This design was run with modified .lib files in place of the original ASAP7 PDK's. Gate delays, capacitances and power were changed (see the excerpt below), so these are not the results of the original ASAP7. The PDK's .lef, .gds and wire RC files are unchanged.

File: src/rtl/rr_arb_pkg.sv
// Shared types and helpers for the 8-way round-robin grant arbiter.
// Holds sizes, the FSM state enum and the rotating search function.
package rr_arb_pkg;

  localparam int N_REQ = 8;
  localparam int IDX_W = 3;

  typedef enum logic {
    IDLE,
    GRANT
  } state_t;

  typedef struct packed {
    logic             found;
    logic [IDX_W-1:0] idx;
  } pick_t;

  // First set bit of req, scanning upward from start and wrapping.
  function automatic pick_t next_rr(
    input logic [N_REQ-1:0] req,
    input logic [IDX_W-1:0] start
  );
    pick_t            p;
    logic [IDX_W-1:0] j;
    p = '0;
    for (int k = 0; k < N_REQ; k++) begin
      j = start + IDX_W'(k);
      if (!p.found && req[j]) begin
        p.found = 1'b1;
        p.idx   = j;
      end
    end
    return p;
  endfunction

endpackage

File: src/rtl/idx_to_onehot8.sv
// 3-bit index to 8-bit one-hot expansion.
// Output is all zero while en is low.
module idx_to_onehot8
  import rr_arb_pkg::*;
(
  input  logic             en,
  input  logic [IDX_W-1:0] idx,
  output logic [N_REQ-1:0] oh
);

  // Decode the index into a single set bit
  always_comb begin
    oh = '0;
    for (int i = 0; i < N_REQ; i++) begin
      if (en && idx == IDX_W'(i)) oh[i] = 1'b1;
    end
  end

endmodule

File: src/rtl/rr_grant_arbiter8.sv
// Round-robin arbiter for eight clients with registered grant and an
// optional hold limit that rotates a long-running owner out.
module rr_grant_arbiter8
  import rr_arb_pkg::*;
#(
  parameter int MAX_HOLD = 16
) (
  input  logic             clk,
  input  logic             rst,
  input  logic [N_REQ-1:0] req,
  output logic [N_REQ-1:0] gnt,
  output logic [IDX_W-1:0] gnt_idx,
  output logic             gnt_valid
);

  localparam int HOLD_W =
    (MAX_HOLD < 1) ? 1 : $clog2(MAX_HOLD + 1);
  localparam logic [HOLD_W-1:0] HOLD_LIM = HOLD_W'(MAX_HOLD);
  localparam logic [HOLD_W-1:0] HOLD_SAT =
    (MAX_HOLD == 0) ? HOLD_W'(1) : HOLD_W'(MAX_HOLD);

  state_t            state_q, state_d;
  logic [IDX_W-1:0]  idx_q, idx_d;
  logic [IDX_W-1:0]  last_q, last_d;
  logic              valid_q, valid_d;
  logic [HOLD_W-1:0] hold_q, hold_d;
  logic [N_REQ-1:0]  others;
  pick_t             p;

  // Next grant: new pick from idle, release, forced rotation or hold
  always_comb begin
    state_d = state_q;
    idx_d   = idx_q;
    last_d  = last_q;
    valid_d = valid_q;
    hold_d  = hold_q;
    p       = '0;
    others  = req & ~(N_REQ'(1) << idx_q);
    unique case (state_q)
      IDLE: begin
        p = next_rr(req, last_q + IDX_W'(1));
        if (p.found) begin
          state_d = GRANT;
          idx_d   = p.idx;
          last_d  = p.idx;
          valid_d = 1'b1;
          hold_d  = HOLD_W'(1);
        end
      end
      GRANT: begin
        if (!req[idx_q]) begin
          p = next_rr(req, idx_q + IDX_W'(1));
          if (p.found) begin
            idx_d  = p.idx;
            last_d = p.idx;
            hold_d = HOLD_W'(1);
          end else begin
            state_d = IDLE;
            valid_d = 1'b0;
            hold_d  = '0;
          end
        end else if (MAX_HOLD != 0 && hold_q == HOLD_LIM
                     && |others) begin
          p      = next_rr(others, idx_q + IDX_W'(1));
          idx_d  = p.idx;
          last_d = p.idx;
          hold_d = HOLD_W'(1);
        end else if (hold_q != HOLD_SAT) begin
          hold_d = hold_q + HOLD_W'(1);
        end
      end
      default: state_d = IDLE;
    endcase
  end

  // State and grant registers with synchronous reset
  always_ff @(posedge clk) begin
    if (rst) begin
      state_q <= IDLE;
      idx_q   <= '0;
      last_q  <= IDX_W'(N_REQ - 1);
      valid_q <= 1'b0;
      hold_q  <= '0;
    end else begin
      state_q <= state_d;
      idx_q   <= idx_d;
      last_q  <= last_d;
      valid_q <= valid_d;
      hold_q  <= hold_d;
    end
  end

  assign gnt_idx   = idx_q;
  assign gnt_valid = valid_q;

  idx_to_onehot8 u_oh (
    .en  (valid_q),
    .idx (idx_q),
    .oh  (gnt)
  );

endmodule

File: config.mk
export PLATFORM = asap7
export DESIGN_NAME = rr_grant_arbiter8
export DESIGN_NICKNAME = d
export VERILOG_FILES = /design/src/rtl/rr_arb_pkg.sv /design/src/rtl/idx_to_onehot8.sv /design/src/rtl/rr_grant_arbiter8.sv
export SDC_FILE = /design/constraint.sdc
export NUM_CORES = 1
export LEC_CHECK = 0
export BC_NLDM_LIB_FILES = /design/modified/asap7sc7p5t_AO_RVT_FF_nldm_211120.lib /design/modified/asap7sc7p5t_INVBUF_RVT_FF_nldm_220122.lib /design/modified/asap7sc7p5t_OA_RVT_FF_nldm_211120.lib /design/modified/asap7sc7p5t_SIMPLE_RVT_FF_nldm_211120.lib /design/modified/asap7sc7p5t_SEQ_RVT_FF_nldm_220123.lib
export BUFFER_PORTS_ARGS = -buffer_cell BUFx2_ASAP7_75t_R
export CAP_MARGIN = 20
export CORE_MARGIN = 1.2
export CORE_UTILIZATION = 50
export CORNER = BC
export DETAILED_ROUTE_END_ITERATION = 10
export PLACE_DENSITY = 0.72
export SYNTH_ARGS = -nofsm -noshare
export SYNTH_HDL_FRONTEND = slang
export SYNTH_SLANG_ARGS = --single-unit
File: constraint.sdc
# times in ps, capacitances in fF
create_clock -name clk -period 240 [get_ports clk]
set_input_delay 48 -clock clk [delete_from_list [all_inputs] [get_ports clk]]
set_output_delay 48 -clock clk [all_outputs]
set_load 0.5 [all_outputs]
File: asap7_excerpts/config.mk
# Excerpt of asap7/config.mk
# A value set with ?= is a default, which the design's own settings replace.
export DONT_USE_CELLS          = *x1p*_ASAP7* *xp*_ASAP7*
export DONT_USE_CELLS          += SDF* ICG*
export MIN_ROUTING_LAYER       ?= M2
export MIN_CLK_ROUTING_LAYER   ?= M4
export MAX_ROUTING_LAYER       ?= M7
File: asap7_excerpts/tech.lef
# Excerpt of asap7/lef/asap7_tech_1x_201209.lef
LAYER M2
  TYPE ROUTING ;
  DIRECTION HORIZONTAL ;
  WIDTH 0.018 ;
  PITCH 0.045 0.036 ;
END M2
LAYER M3
  TYPE ROUTING ;
  DIRECTION VERTICAL ;
  PITCH 0.036 ;
  WIDTH 0.018 ;
END M3
LAYER M4
  TYPE ROUTING ;
  DIRECTION HORIZONTAL ;
  PITCH 0.048 ;
  WIDTH 0.024 ;
END M4
LAYER M5
  TYPE ROUTING ;
  DIRECTION VERTICAL ;
  PITCH 0.048 ;
  WIDTH 0.024 ;
END M5
LAYER M6
  TYPE ROUTING ;
  DIRECTION HORIZONTAL ;
  PITCH 0.064 ;
  WIDTH 0.032 ;
END M6
LAYER M7
  TYPE ROUTING ;
  DIRECTION VERTICAL ;
  PITCH 0.064 ;
  WIDTH 0.032 ;
  TYPE ROUTING ;
  DIRECTION VERTICAL ;
END M7
# Excerpt of asap7/lef/asap7sc7p5t_28_R_1x_220121a.lef
SITE asap7sc7p5t
  CLASS CORE ;
  SIZE 0.054 BY 0.270 ;
END asap7sc7p5t
File: asap7_excerpts/setRC.tcl
# Excerpt of asap7/setRC.tcl
# kohm/um and fF/um, for estimates until the routed wires are extracted.
set_layer_rc -layer M2 -resistance 4.62311E-02 -capacitance 1.84542E-01
set_layer_rc -layer M3 -resistance 3.63251E-02 -capacitance 1.53955E-01
set_layer_rc -layer M4 -resistance 2.03083E-02 -capacitance 1.89434E-01
set_layer_rc -layer M5 -resistance 1.93005E-02 -capacitance 1.71593E-01
set_layer_rc -layer M6 -resistance 1.18619E-02 -capacitance 1.76146E-01
set_layer_rc -layer M7 -resistance 1.25311E-02 -capacitance 1.47030E-01
set_wire_rc -signal -resistance 3.23151E-02 -capacitance 1.73323E-01
set_wire_rc -clock -resistance 5.13971E-02 -capacitance 1.44549E-01
File: asap7_excerpts/modified/cells.lib
/* modified .lib: these are not the original PDK's values */
/* Excerpt of the modified library that the flow read. Cells: for some kinds of gate, the type with
   the most total area after synthesis. It also covers part of the worst setup path after synthesis.
   Delay tables are given for some arcs of that path, cut to the rows and columns near its slews and
   loads. Of an arc's conditions, only those that set its delay on the path are kept. Further tables
   are examples, with their first few index points only. Units and nominal conditions, the same in
   each file, are given once. Other cells, attributes and tables are omitted. */
/* /design/modified/asap7sc7p5t_AO_RVT_FF_nldm_211120.lib (modified) */
library (asap7sc7p5t_AO_RVT_FF_nldm_211120) {
  delay_model : table_lookup;
  capacitive_load_unit (1,ff);
  leakage_power_unit : "1pW";
  time_unit : "1ps";
  voltage_unit : "1V";
  input_threshold_pct_fall : 50;
  input_threshold_pct_rise : 50;
  nom_voltage : 0.77;
  output_threshold_pct_fall : 50;
  output_threshold_pct_rise : 50;
  slew_lower_threshold_pct_fall : 10;
  slew_lower_threshold_pct_rise : 10;
  slew_upper_threshold_pct_fall : 90;
  slew_upper_threshold_pct_rise : 90;
  lu_table_template (delay_template_7x7_x1) {
    variable_1 : input_net_transition;
    variable_2 : total_output_net_capacitance;
  }
  cell (AO21x1_ASAP7_75t_R) {
    area : 0.08748;
    leakage_power () {
      value : 66.4322;
    }
    pin (Y) {
      direction : output;
      function : "(A1 * A2) + (B)";
      max_capacitance : 46.08;
    }
    pin (A1) {
      direction : input;
      capacitance : 0.731609;
    }
    pin (A2) {
      direction : input;
      capacitance : 0.748324;
    }
    pin (B) {
      direction : input;
      capacitance : 0.748666;
    }
  }
  cell (AO32x1_ASAP7_75t_R) {
    area : 0.11664;
    pin (Y) {
      direction : output;
      function : "(A1 * A2 * A3) + (B1 * B2)";
      max_capacitance : 46.08;
      timing () {
        related_pin : "A2";
        timing_sense : positive_unate;
        timing_type : combinational;
        when : "(A1 * A3 * B1 * !B2)";
        cell_fall (delay_template_7x7_x1) {
          index_1 ("10, 20");
          index_2 ("0.72, 1.44");
          values ( \
            "18.1872, 20.2631", \
            "20.1394, 22.2093" \
          );
        }
      }
    }
    pin (A1) {
      direction : input;
      capacitance : 0.656001;
    }
    pin (A2) {
      direction : input;
      capacitance : 0.55429;
    }
    pin (A3) {
      direction : input;
      capacitance : 0.610589;
    }
    pin (B1) {
      direction : input;
      capacitance : 0.573373;
    }
    pin (B2) {
      direction : input;
      capacitance : 0.522845;
    }
  }
}
/* /design/modified/asap7sc7p5t_INVBUF_RVT_FF_nldm_220122.lib (modified) */
library (asap7sc7p5t_INVBUF_RVT_FF_nldm_211120) {
  lu_table_template (delay_template_7x7_x1) {
    variable_1 : input_net_transition;
    variable_2 : total_output_net_capacitance;
  }
  cell (BUFx2_ASAP7_75t_R) {
    area : 0.0729;
    leakage_power () {
      value : 132.207;
    }
    pin (Y) {
      direction : output;
      function : "A";
      max_capacitance : 92.16;
      timing () {
        related_pin : "A";
        timing_sense : positive_unate;
        timing_type : combinational;
        cell_rise (delay_template_7x7_x1) {
          index_1 ("5, 10");
          index_2 ("5.76, 11.52");
          values ( \
            "17.8996, 25.1164", \
            "19.3305, 26.546" \
          );
        }
      }
    }
    pin (A) {
      direction : input;
      capacitance : 0.605894;
    }
  }
  cell (INVx1_ASAP7_75t_R) {
    area : 0.04374;
    leakage_power () {
      value : 54.1429;
    }
    pin (Y) {
      direction : output;
      function : "!A";
      max_capacitance : 46.08;
      timing () {
        related_pin : "A";
        timing_sense : negative_unate;
        timing_type : combinational;
        cell_rise (delay_template_7x7_x1) {
          index_1 ("5, 10");
          index_2 ("0.72, 1.44, 2.88");
          values ( \
            "2.67699, 3.69488, 5.68807", \
            "3.4388, 4.56165, 6.54586" \
          );
        }
      }
    }
    pin (A) {
      direction : input;
      capacitance : 0.724739;
    }
  }
}
/* /design/modified/asap7sc7p5t_OA_RVT_FF_nldm_211120.lib (modified) */
library (asap7sc7p5t_OA_RVT_FF_nldm_211120) {
  lu_table_template (delay_template_7x7_x1) {
    variable_1 : input_net_transition;
    variable_2 : total_output_net_capacitance;
  }
  power_lut_template (power_template_7x7_x1) {
    variable_1 : input_transition_time;
    variable_2 : total_output_net_capacitance;
  }
  cell (OA211x2_ASAP7_75t_R) {
    area : 0.11664;
    leakage_power () {
      value : 110.969;
    }
    pin (Y) {
      direction : output;
      function : "(A1 * B * C) + (A2 * B * C)";
      max_capacitance : 92.16;
      timing () {
        related_pin : "B";
        timing_sense : positive_unate;
        timing_type : combinational;
        when : "(A1 * A2 * C)";
        cell_fall (delay_template_7x7_x1) {
          index_1 ("5, 10, 20");
          index_2 ("1.44, 2.88, 5.76");
          values ( \
            "17.8996, 19.9149, 23.116", \
            "19.0081, 21.0211, 24.2296", \
            "21.1975, 23.2133, 26.4231" \
          );
        }
      }
      internal_power () {
        related_pin : "C";
        when : "(!A1 * A2 * B)";
        rise_power (power_template_7x7_x1) {
          index_1 ("5, 10, 20");
          index_2 ("1.44, 2.88, 5.76");
          values ( \
            "0.287826, 0.295351, 0.306932", \
            "0.285157, 0.292427, 0.304108", \
            "0.281844, 0.287986, 0.291568" \
          );
        }
      }
    }
    pin (A1) {
      direction : input;
      capacitance : 0.568224;
    }
    pin (A2) {
      direction : input;
      capacitance : 0.59894;
    }
    pin (B) {
      direction : input;
      capacitance : 0.458868;
    }
    pin (C) {
      direction : input;
      capacitance : 0.469624;
    }
  }
}
/* /design/modified/asap7sc7p5t_SIMPLE_RVT_FF_nldm_211120.lib (modified) */
library (asap7sc7p5t_SIMPLE_RVT_FF_nldm_250407) {
  lu_table_template (delay_template_7x7) {
    variable_1 : input_net_transition;
    variable_2 : total_output_net_capacitance;
  }
  power_lut_template (power_template_7x7) {
    variable_1 : input_transition_time;
    variable_2 : total_output_net_capacitance;
  }
  cell (AND2x2_ASAP7_75t_R) {
    area : 0.08748;
    cell_leakage_power : 90.4756;
    leakage_power () {
      value : 90.4756;
    }
    pin (Y) {
      direction : output;
      function : "(A * B)";
      max_capacitance : 92.16;
    }
    pin (A) {
      direction : input;
      capacitance : 0.644701;
    }
    pin (B) {
      direction : input;
      capacitance : 0.657793;
    }
  }
  cell (AND3x1_ASAP7_75t_R) {
    area : 0.08748;
    pin (Y) {
      direction : output;
      function : "(A * B * C)";
      max_capacitance : 46.08;
      timing () {
        related_pin : "C";
        timing_sense : positive_unate;
        timing_type : combinational;
        cell_fall (delay_template_7x7) {
          index_1 ("5, 10, 20");
          index_2 ("0.72, 1.44, 2.88");
          values ( \
            "5.93918, 6.95505, 8.79096", \
            "6.8134, 7.82792, 9.66768", \
            "8.30679, 9.33811, 11.1942" \
          );
        }
      }
    }
    pin (A) {
      direction : input;
      capacitance : 0.744787;
    }
    pin (B) {
      direction : input;
      capacitance : 0.69819;
    }
    pin (C) {
      direction : input;
      capacitance : 0.735775;
    }
  }
  cell (MAJx2_ASAP7_75t_R) {
    area : 0.13122;
    cell_leakage_power : 180.041;
    leakage_power () {
      value : 180.041;
    }
    pin (Y) {
      direction : output;
      function : "(A * B) + (A * C) + (B * C)";
      max_capacitance : 92.16;
      timing () {
        related_pin : "A";
        timing_sense : positive_unate;
        timing_type : combinational;
        cell_rise (delay_template_7x7) {
          index_1 ("5, 10, 20");
          index_2 ("1.44, 2.88, 5.76");
          values ( \
            "10.5499, 12.1821, 14.9743", \
            "11.4668, 13.0964, 15.8819", \
            "13.2805, 14.9054, 17.6843" \
          );
        }
      }
    }
    pin (A) {
      direction : input;
      capacitance : 0.547874;
    }
    pin (B) {
      direction : input;
      capacitance : 1.03808;
    }
    pin (C) {
      direction : input;
      capacitance : 0.89396;
    }
  }
  cell (NAND2x1_ASAP7_75t_R) {
    area : 0.08748;
    cell_leakage_power : 123.409;
    leakage_power () {
      value : 123.409;
    }
    pin (Y) {
      direction : output;
      function : "(!A) + (!B)";
      max_capacitance : 46.08;
      timing () {
        related_pin : "A";
        timing_sense : negative_unate;
        timing_type : combinational;
        cell_fall (delay_template_7x7) {
          index_1 ("10, 20");
          index_2 ("0.72, 1.44");
          values ( \
            "3.65496, 4.58751", \
            "4.27355, 5.34925" \
          );
        }
      }
      internal_power () {
        related_pin : "B";
        rise_power (power_template_7x7) {
          index_1 ("5, 10");
          index_2 ("0.72, 1.44");
          values ( \
            "0.209784, 0.229361", \
            "0.191335, 0.208321" \
          );
        }
      }
    }
    pin (A) {
      direction : input;
      capacitance : 0.971082;
    }
    pin (B) {
      direction : input;
      capacitance : 0.972495;
    }
  }
  cell (NOR2x1_ASAP7_75t_R) {
    area : 0.08748;
    cell_leakage_power : 35.3221;
    leakage_power () {
      value : 35.3221;
    }
    pin (Y) {
      direction : output;
      function : "(!A * !B)";
      max_capacitance : 46.08;
      timing () {
        related_pin : "A";
        timing_sense : negative_unate;
        timing_type : combinational;
        cell_rise (delay_template_7x7) {
          index_1 ("5, 10");
          index_2 ("0.72, 1.44, 2.88");
          values ( \
            "6.31528, 8.07355, 11.5125", \
            "7.44964, 9.26403, 12.7202" \
          );
        }
      }
    }
    pin (A) {
      direction : input;
      capacitance : 1.1766;
    }
    pin (B) {
      direction : input;
      capacitance : 1.19253;
    }
  }
  cell (OR3x1_ASAP7_75t_R) {
    area : 0.08748;
    cell_leakage_power : 87.368;
    leakage_power () {
      value : 87.368;
    }
    pin (Y) {
      direction : output;
      function : "(A) + (B) + (C)";
      max_capacitance : 46.08;
      timing () {
        related_pin : "C";
        timing_sense : positive_unate;
        timing_type : combinational;
        cell_fall (delay_template_7x7) {
          index_1 ("5, 10, 20");
          index_2 ("1.44, 2.88, 5.76");
          values ( \
            "20.0837, 23.917, 30.56", \
            "20.8787, 24.7111, 31.359", \
            "22.4006, 26.2347, 32.8883" \
          );
        }
      }
    }
    pin (A) {
      direction : input;
      capacitance : 0.653695;
    }
    pin (B) {
      direction : input;
      capacitance : 0.613187;
    }
    pin (C) {
      direction : input;
      capacitance : 0.646268;
    }
  }
  cell (XNOR2x2_ASAP7_75t_R) {
    area : 0.16038;
    cell_leakage_power : 263.964;
    leakage_power () {
      value : 263.964;
    }
    pin (Y) {
      direction : output;
      function : "(A * B) + (!A * !B)";
      max_capacitance : 92.16;
      timing () {
        related_pin : "A";
        timing_sense : non_unate;
        timing_type : combinational;
        cell_rise (delay_template_7x7) {
          index_1 ("5, 10, 20");
          index_2 ("1.44, 2.88");
          values ( \
            "15.7588, 17.4821", \
            "16.6369, 18.3643", \
            "18.1738, 19.8989" \
          );
        }
      }
    }
    pin (A) {
      direction : input;
      capacitance : 0.963194;
    }
    pin (B) {
      direction : input;
      capacitance : 0.902763;
    }
  }
}
/* /design/modified/asap7sc7p5t_SEQ_RVT_FF_nldm_220123.lib (modified) */
library (asap7sc7p5t_SEQ_RVT_FF_nldm_220123) {
  lu_table_template (delay_template_7x7) {
    variable_1 : input_net_transition;
    variable_2 : total_output_net_capacitance;
  }
  power_lut_template (passive_power_template_7x1) {
    variable_1 : input_transition_time;
  }
  cell (DFFHQNx1_ASAP7_75t_R) {
    area : 0.2916;
    leakage_power () {
      value : 224.54;
    }
    pin (QN) {
      direction : output;
      function : "IQN";
      max_capacitance : 46.08;
      timing () {
        related_pin : "CLK";
        timing_sense : non_unate;
        timing_type : rising_edge;
        cell_rise (delay_template_7x7) {
          index_1 ("5, 10, 20");
          index_2 ("0.72, 1.44, 2.88");
          values ( \
            "27.679, 30.4107, 34.877", \
            "28.9688, 31.6678, 36.1392", \
            "31.0712, 33.8045, 38.27" \
          );
        }
      }
    }
    pin (CLK) {
      direction : input;
      capacitance : 0.579431;
      internal_power () {
        when : "(!D * !QN)";
        fall_power (passive_power_template_7x1) {
          index_1 ("5, 10");
          values ( \
            "0.503657, 0.499592" \
          );
        }
      }
    }
    pin (D) {
      direction : input;
      capacitance : 0.689698;
    }
    ff (IQN,IQNN) {
      clocked_on : "CLK";
      next_state : "!D";
    }
  }
}
The following results are with the modified .lib, not the original.
After elaboration in Yosys (flattened, before gate mapping)
Cells that the tools add are included.

Logic and storage cells: 260. Register bits: 13.

Equal/unequal tests: 15. Reduce and logical (&&, ||, !) cells: 56. Shifts and indexed selects: 1. Multiplexer cells: 146. Bitwise logic cells: 3. Add/subtract/negate cells: 17. $lt $le $gt $ge: 17.

Operators with widths (count): $mux 4 (68); $bmux 1 s3 (25); $lt 3x4->1 const B (17); $mux 1 (40); $logic_and 1x1->1 (30); $add 3x3->3 const B (8); $logic_not 1->1 (21); $mux 5 (4); $mux 3 (5); $add 3x1->3 const B (4); $add 3x2->3 const B (4); $eq 3x3->1 const B (4); $pmux 5 s2 (1); $and 8x8->8 (1); $not 8->8 (1); $reduce_or 8->1 (1); $shl 1x3->8 const A (1); $eq 3x2->1 const B (2); $ne 2x2->1 const B (3); $pmux 3 s2 (1); $reduce_and 3->1 (2); $add 5x1->5 const B (1); $eq 5x5->1 const B (1); $ne 5x5->1 const B (1); other kinds (8) (9).

Longest topological paths before layout
Word-level depth: 51. Mapped depth: 10. Gate-level depth less buffers: 8.

Hierarchy
Synthesis repeated with hierarchy kept, for this count alone.

Cell total of the unflattened synthesis: 305. Area, all modules: 34.292 um2.

Modules (own cells, without submodules): rr_grant_arbiter8 (area an instance 33.024 um2, cells an instance 292, times used 1); idx_to_onehot8 (area an instance 1.268 um2, cells an instance 13, times used 1).

Worst setup path before layout
OpenSTA, ideal clock, no wires.

Kind: input -> register. Start point: in req[3]. End point: reg idx_q[1], in the netlist gnt_idx[1]. Required time: 233.3 ps. Slack: 31.8 ps. Cell stages on the path: 9. Library setup time: 6.7 ps. Path buffers: 1. Data arrival time: 201.5 ps. Path through: BUFx2 -> NAND2x1 -> OA211x2 -> OR3x1 -> OA211x2 -> AND3x1 -> AO221x1 -> OR4x1 -> AO32x1.

Cells in the longest elaborated chain, start to end: 49. Elaborated cells between the ends (all ways): 173.

RTL lines: start: declaration (line rr_grant_arbiter8.sv:10) `input logic [N_REQ-1:0] req,`; $and 8x8->8 (line rr_grant_arbiter8.sv:38) `others = req & ~(N_REQ'(1) << idx_q);`; $bmux 1 s3 (line rr_arb_pkg.sv:28) `if (!p.found && req[j]) begin`; $mux 1 (not written as such) (line rr_arb_pkg.sv:28); $mux 4 (line rr_arb_pkg.sv:28); $mux 4 (line rr_grant_arbiter8.sv:62) `end else if (MAX_HOLD != 0 && hold_q == HOLD_LIM`; $mux 4 (line rr_grant_arbiter8.sv:51) `if (!req[idx_q]) begin`; $mux 4 (line rr_grant_arbiter8.sv:39) `unique case (state_q)`; $logic_not 1->1 (line rr_arb_pkg.sv:28); [... 33 more ...]; $mux 4 (line rr_grant_arbiter8.sv:51); $mux 4 (line rr_grant_arbiter8.sv:39); $logic_not 1->1 (line rr_arb_pkg.sv:28); $logic_and 1x1->1 (line rr_arb_pkg.sv:28); $mux 3 (line rr_arb_pkg.sv:28); $mux 3 (line rr_grant_arbiter8.sv:62); $mux 3 (line rr_grant_arbiter8.sv:51); $pmux 3 s2 (line rr_grant_arbiter8.sv:39); end signal: assignment (line rr_grant_arbiter8.sv:86) `idx_q <= idx_d;`; end: declaration (line rr_grant_arbiter8.sv:23) `logic [IDX_W-1:0] idx_q, idx_d;`.

Several ways; a longest one is shown, not always the timed one. The select of a mux whose other input is x is not followed. A chain may end at the register's enable or synchronous reset.

Worst setup path after layout
Start point: reg last_q[0]. End point: reg idx_q[1], in the netlist gnt_idx[1].

Cells in the longest elaborated chain, start to end: 35. Elaborated cells between the ends (all ways): 58.

RTL lines: start: declaration (line rr_grant_arbiter8.sv:24) `logic [IDX_W-1:0] last_q, last_d;`; start signal: assignment (line rr_grant_arbiter8.sv:81) `last_q <= IDX_W'(N_REQ - 1);`; start signal: assignment (line rr_grant_arbiter8.sv:87) `last_q <= last_d;`; $add 3x1->3 * (line rr_grant_arbiter8.sv:41) `p = next_rr(req, last_q + IDX_W'(1));`; branches (longest 30 deep; another with $add 3x1->3); $mux 4 * (line rr_arb_pkg.sv:28); $mux 4 * (line rr_grant_arbiter8.sv:39); $mux 3 / $ne 2x2->1 (equally long branches); $pmux 3 s2 / $reduce_and 3->1 (equally long branches).

Mark *: on every way between the ends. The select of a mux whose other input is x is not followed.

The excerpt's cells in the synthesized netlist
Instances and area: DFFHQNx1 (count 13, total area 3.791 um2); OA211x2 (count 28, total area 3.266 um2); NAND2x1 (count 31, total area 2.712 um2); AND2x2 (count 24, total area 2.100 um2); OR3x1 (count 24, total area 2.100 um2); XNOR2x2 (count 10, total area 1.604 um2); AO21x1 (count 17, total area 1.487 um2); NOR2x1 (count 17, total area 1.487 um2); AND3x1 (count 15, total area 1.312 um2); BUFx2 (count 15, total area 1.094 um2); INVx1 (count 24, total area 1.050 um2); AO32x1 (count 3, total area 0.350 um2); MAJx2 (count 1, total area 0.131 um2); other types (25) (count 102, total area 13.443 um2); all cells (count 324, total area 35.925 um2).

Slew, load and delay along the worst setup path after synthesis
OpenSTA, ideal clock, no wires.

Kind: input -> register. Input arrival: 48.0 ps.

Arc by arc: BUFx2 (arc A->Y, edge in and out rise->rise, input transition 0.0 ps, fanout 6, load capacitance 5.81 fF, arc delay 16.5 ps, output arrival 64.5 ps); NAND2x1 (arc A->Y, edge in and out rise->fall, input transition 18.7 ps, fanout 2, load capacitance 0.90 fF, arc delay 4.5 ps, output arrival 69.0 ps); OA211x2 (arc B->Y, edge in and out fall->fall, input transition 4.8 ps, fanout 2, load capacitance 1.29 fF, arc delay 17.7 ps, output arrival 86.7 ps); OR3x1 (arc C->Y, edge in and out fall->fall, input transition 7.6 ps, fanout 3, load capacitance 2.54 fF, arc delay 23.4 ps, output arrival 110.1 ps); OA211x2 (arc B->Y, edge in and out fall->fall, input transition 15.6 ps, fanout 5, load capacitance 3.41 fF, arc delay 22.8 ps, output arrival 132.9 ps); AND3x1 (arc C->Y, edge in and out fall->fall, input transition 11.3 ps, fanout 1, load capacitance 0.67 fF, arc delay 6.9 ps, output arrival 139.9 ps); AO221x1 (arc B1->Y, edge in and out fall->fall, input transition 3.2 ps, fanout 1, load capacitance 0.63 fF, arc delay 15.5 ps, output arrival 155.3 ps); OR4x1 (arc D->Y, edge in and out fall->fall, input transition 7.1 ps, fanout 2, load capacitance 1.91 fF, arc delay 27.2 ps, output arrival 182.6 ps); AO32x1 (arc A2->Y, edge in and out fall->fall, input transition 14.4 ps, fanout 1, load capacitance 0.69 fF, arc delay 19.0 ps, output arrival 201.5 ps).

Data arrival time: 201.5 ps. Required time: 233.3 ps. Slack: 31.8 ps.

The following results are with the modified .lib, not the original.
==> metrics.csv <==
stage,metric,value,unit
global_routing,GRT Residual Overflow,0,
detailed_routing,Iter 0 DRT Violations,94,
hold_path,HP Start,hold_q[4]$_SDFFE_PP0P_,
critical_path,Critical path origin,last_q[0]$_SDFFE_PP1P_,
clocking,Post-CTS Setup Bufs,0,
detailed_routing,wire per inst,1.94,um
pwr,Power Dens Cells,42100,nW/um^2
sta,Setup Total Neg Slack,0,ps
detailed_routing,M4 Routed Length,64,um
logic_synthesis,Yosys top cell by area,DFFHQNx1,
floorplanning,core area,68.2,sq um
finish,Area Growth Syn to Fin,8.04,%
placed_design,pre-CTS worst setup slack,14.1,ps
sta,Tcrit/Tclk final,0.934,
detailed_routing,M2 Routed Length,303,um
job,total of max-cap violations,0,
sta,Period minus WS final,224,ps
logic_synthesis,xor-xnor portion of the synthesized cell area,0.0536,
hold_path,worst min path class,register to register,
logic_synthesis,post-synthesis area per instance,0.111,sq um
global_routing,vias in the first global route,2765,
sta,worst relative slew slack,0.812,
placed_design,routability cong.,0.567,
global_routing,pin count of the biggest net entering global routing,33,
clocking,Num CTS Buffers,3,
sta,fmax,4460,MHz
logic_synthesis,Synth async-reset ratio,0,
pwr,Leakage,30.1,nW
sta,final setup fails,0,
logic_synthesis,sequential fraction of the synthesis area,0.106,
finish,Finished Layout Cells,400,
detailed_routing,drt total wl,777,um
clocking,clock sink total,13,
logic_synthesis,Synth Register Bits,13,
sta,Max Clock Skew,1.76,ps
logic_synthesis,YS warnings,1,
critical_path,CP Data Arrival Time,255,ps
sta,RSZ-0062 raised after global routing,false,
critical_path,r2r startpoint,last_q[0]$_SDFFE_PP1P_,
logic_synthesis,number of cells produced by synthesis,324,
finish,fraction of layout cells with a size suffix above 1,0.403,
sta,Worst-Margin Slew,60.2,ps
clocking,later-pin clock latency in the skew report,30,ps
pwr,P_sw,0.841,mW
logic_synthesis,Post-Synthesis Cell Area,35.9,sq um
floorplanning,Die W,10.9,um
sta,Fin. Hold Viols,0,
logic_synthesis,ys flop type,DFFHQNx1,
detailed_routing,M3 WL,401,um
pwr,Comb pwr share,0.892,
critical_path,nature of the critical path startpoint,register,
finish,Nets,351,
global_routing,first-pass GRT wire length,1.27,mm
detailed_routing,via count,3112,
sta,"Slew Viols, Final",0,
logic_synthesis,largest family of logic cells by synthesized area,compound AO/OA/AOI/OAI gates,
global_routing,GRT Overall Usage,0.0775,
finish,antenna diode count,0,
clocking,Root Driver,BUFx2,
critical_path,crit end category,register,
logic_synthesis,Synth cell types,38,
floorplanning,DIE HEIGHT,10.9,um
pwr,sequential power share,0.075,
placed_design,PortBufs,21,
logic_synthesis,Synth top area share,0.106,
finish,Fillers,401,
logic_synthesis,most frequent cell after synthesis,NAND2x1,
logic_synthesis,largest cells by area after synthesis,"DFFHQNx1, OA211x2, NAND2x1",
detailed_routing,# DRC,0,
clocking,deepest clock path buffer count,2,
pwr,Int Pwr,0.794,mW
sta,fin worst setup slack,15.7,ps
floorplanning,IO Count,22,
detailed_routing,Final ANT Viol Nets,0,
pwr,Switching Share,0.514,
outcome,status,"complete, no violations",
critical_path,Worst Path Max Fanout,15,
floorplanning,Die ar.,118,sq um
clocking,post-cts resize count,0,
pwr,highest ir drop seen on vdd,6.35,mV
clocking,Clock Pin Slew Worst Setup and Hold Paths,18,ps
floorplanning,row cnt,30,
critical_path,WP data required,270,ps
placed_design,post-DP HPWL,646,um
clocking,# H-tree levels,1,
logic_synthesis,simple-gate share of the synthesized area,0.349,
clocking,CTS tree,built,
logic_synthesis,Post-synth top cells,"NAND2x1, OA211x2, AND2x2, INVx1, OR3x1",
pwr,share of total power in the clock network,0.033,
clocking,number of hold-repair buffers added at the cts stage,0,
placed_design,post-placement cell count,396,
critical_path,critical path class,register to register,
logic_synthesis,compound-gate portion of the synthesized area,0.407,
detailed_routing,drt first pass iters,6,
logic_synthesis,Mapped Nets,334,
detailed_routing,vias per inst,7.78,
logic_synthesis,Adder-Cell Fraction of Synth Area,0.00365,
floorplanning,Initial Util,0.526,
==> cells by family (layout without fill, tap and decap cells) <==
logic type	count (synthesis)	count (layout)
XOR/XNOR	12	12
adder cells (fa/ha/maj)	1	1
AO/OA/AOI/OAI	116	116
AND/OR/NAND/NOR	137	137
buffers and inverters	45	61
flip-flops	13	13
==> layout make-up <==
type,count,area (sq um),area share
multi-input combinational,266,29.2,0.752
inverter,25,1.11,0.0285
sequential,13,3.79,0.0977
timing repair buffer,32,2.67,0.0687
clock buffer,4,0.292,0.00751
tap,60,1.75,0.0451
==> final timing paths <==
check	end	slack, ps	depth (start not counted)
worst min register to register	hold_q[4]$_SDFFE_PP0P_	34	2
worst max-delay path	gnt_idx[1]$_SDFFE_PP0P_	16	9
worst max register to register	gnt_idx[1]$_SDFFE_PP0P_	16	9
worst min-delay path	hold_q[4]$_SDFFE_PP0P_	34	2
==> registers in the layout, summed over array words and instances (netlist names) <==
register   flops
last_q         3
gnt_valid      1
hold_q         5
state_q        1
gnt_idx        3
==> per-layer routing <==
| metal | GRT usage | vias to the layer above | part of all wire |
|---|---|---|---|
| M1 | - | 1232 | - |
| M2 | 0.179 | 1711 | 0.39 |
| M3 | 0.166 | 159 | 0.52 |
| M4 | 0.0166 | 10 | 0.082 |
| M5 | 0.00757 | 0 | 0.0090 |
| M6 | 0 | 0 | 0 |
| M7 | 0 | - | 0 |
==> placed cells by master (no fill, tap or decap), types with 3 or more instances in the layout <==
cell type,synthesis,layout
NAND2x1,31,31
OA211x2,28,28
BUFx2,15,25
INVx1,24,24
AND2x2,24,24
OR3x1,24,24
NOR2x1,17,17
OA21x2,17,17
AO21x1,17,17
AND3x1,15,15
DFFHQNx1,13,13
OAI21x1,11,11
XNOR2x2,10,10
AND4x1,9,9
AO221x1,9,9
BUFx3,2,8
OR2x2,7,7
AOI22x1,6,6
AOI21x1,5,5
OA31x2,5,5
AO22x1,4,4
AOI211x1,4,4
AO32x1,3,3
AND5x1,3,3
NOR3x1,3,3
OR4x1,3,3
BUFx6f,2,3
==> stage by stage <==
stage	hold slack [ps]	utilization	power (mW)	cell area (sq um)
finish	34.2	0.569	1.63	38.8
global route	34.7	0.569	1.70	38.8
CTS	34.0	0.569	1.63	38.8
detailed placement	33.7	0.565	1.58	38.5
global placement	33.3	0.565	1.57	38.5
floorplan	32.3	-	1.46	35.9
==> critical path, stage by stage (launching register included) <==
cell	delay, ps
DFFHQNx1	56
BUFx6f	24
NAND2x1	5
OA211x2	18
OR3x1	24
OA211x2	25
AND3x1	7
AO221x1	16
OR4x1	28
AO32x1	19
==> power by group through the flow <==
| stage | clock (mW) | sequential, mW | combinational (mW) |
|---|---|---|---|
| floorplan | 0 | 0.0960 | 1.36 |
| global placement | 0 | 0.124 | 1.44 |
| detailed placement | 0 | 0.124 | 1.45 |
| CTS | 0.0537 | 0.122 | 1.45 |
| global route | 0.0576 | 0.124 | 1.52 |
| finish | 0.0537 | 0.122 | 1.46 |
Note: power is estimated with default switching activity, not from simulation.
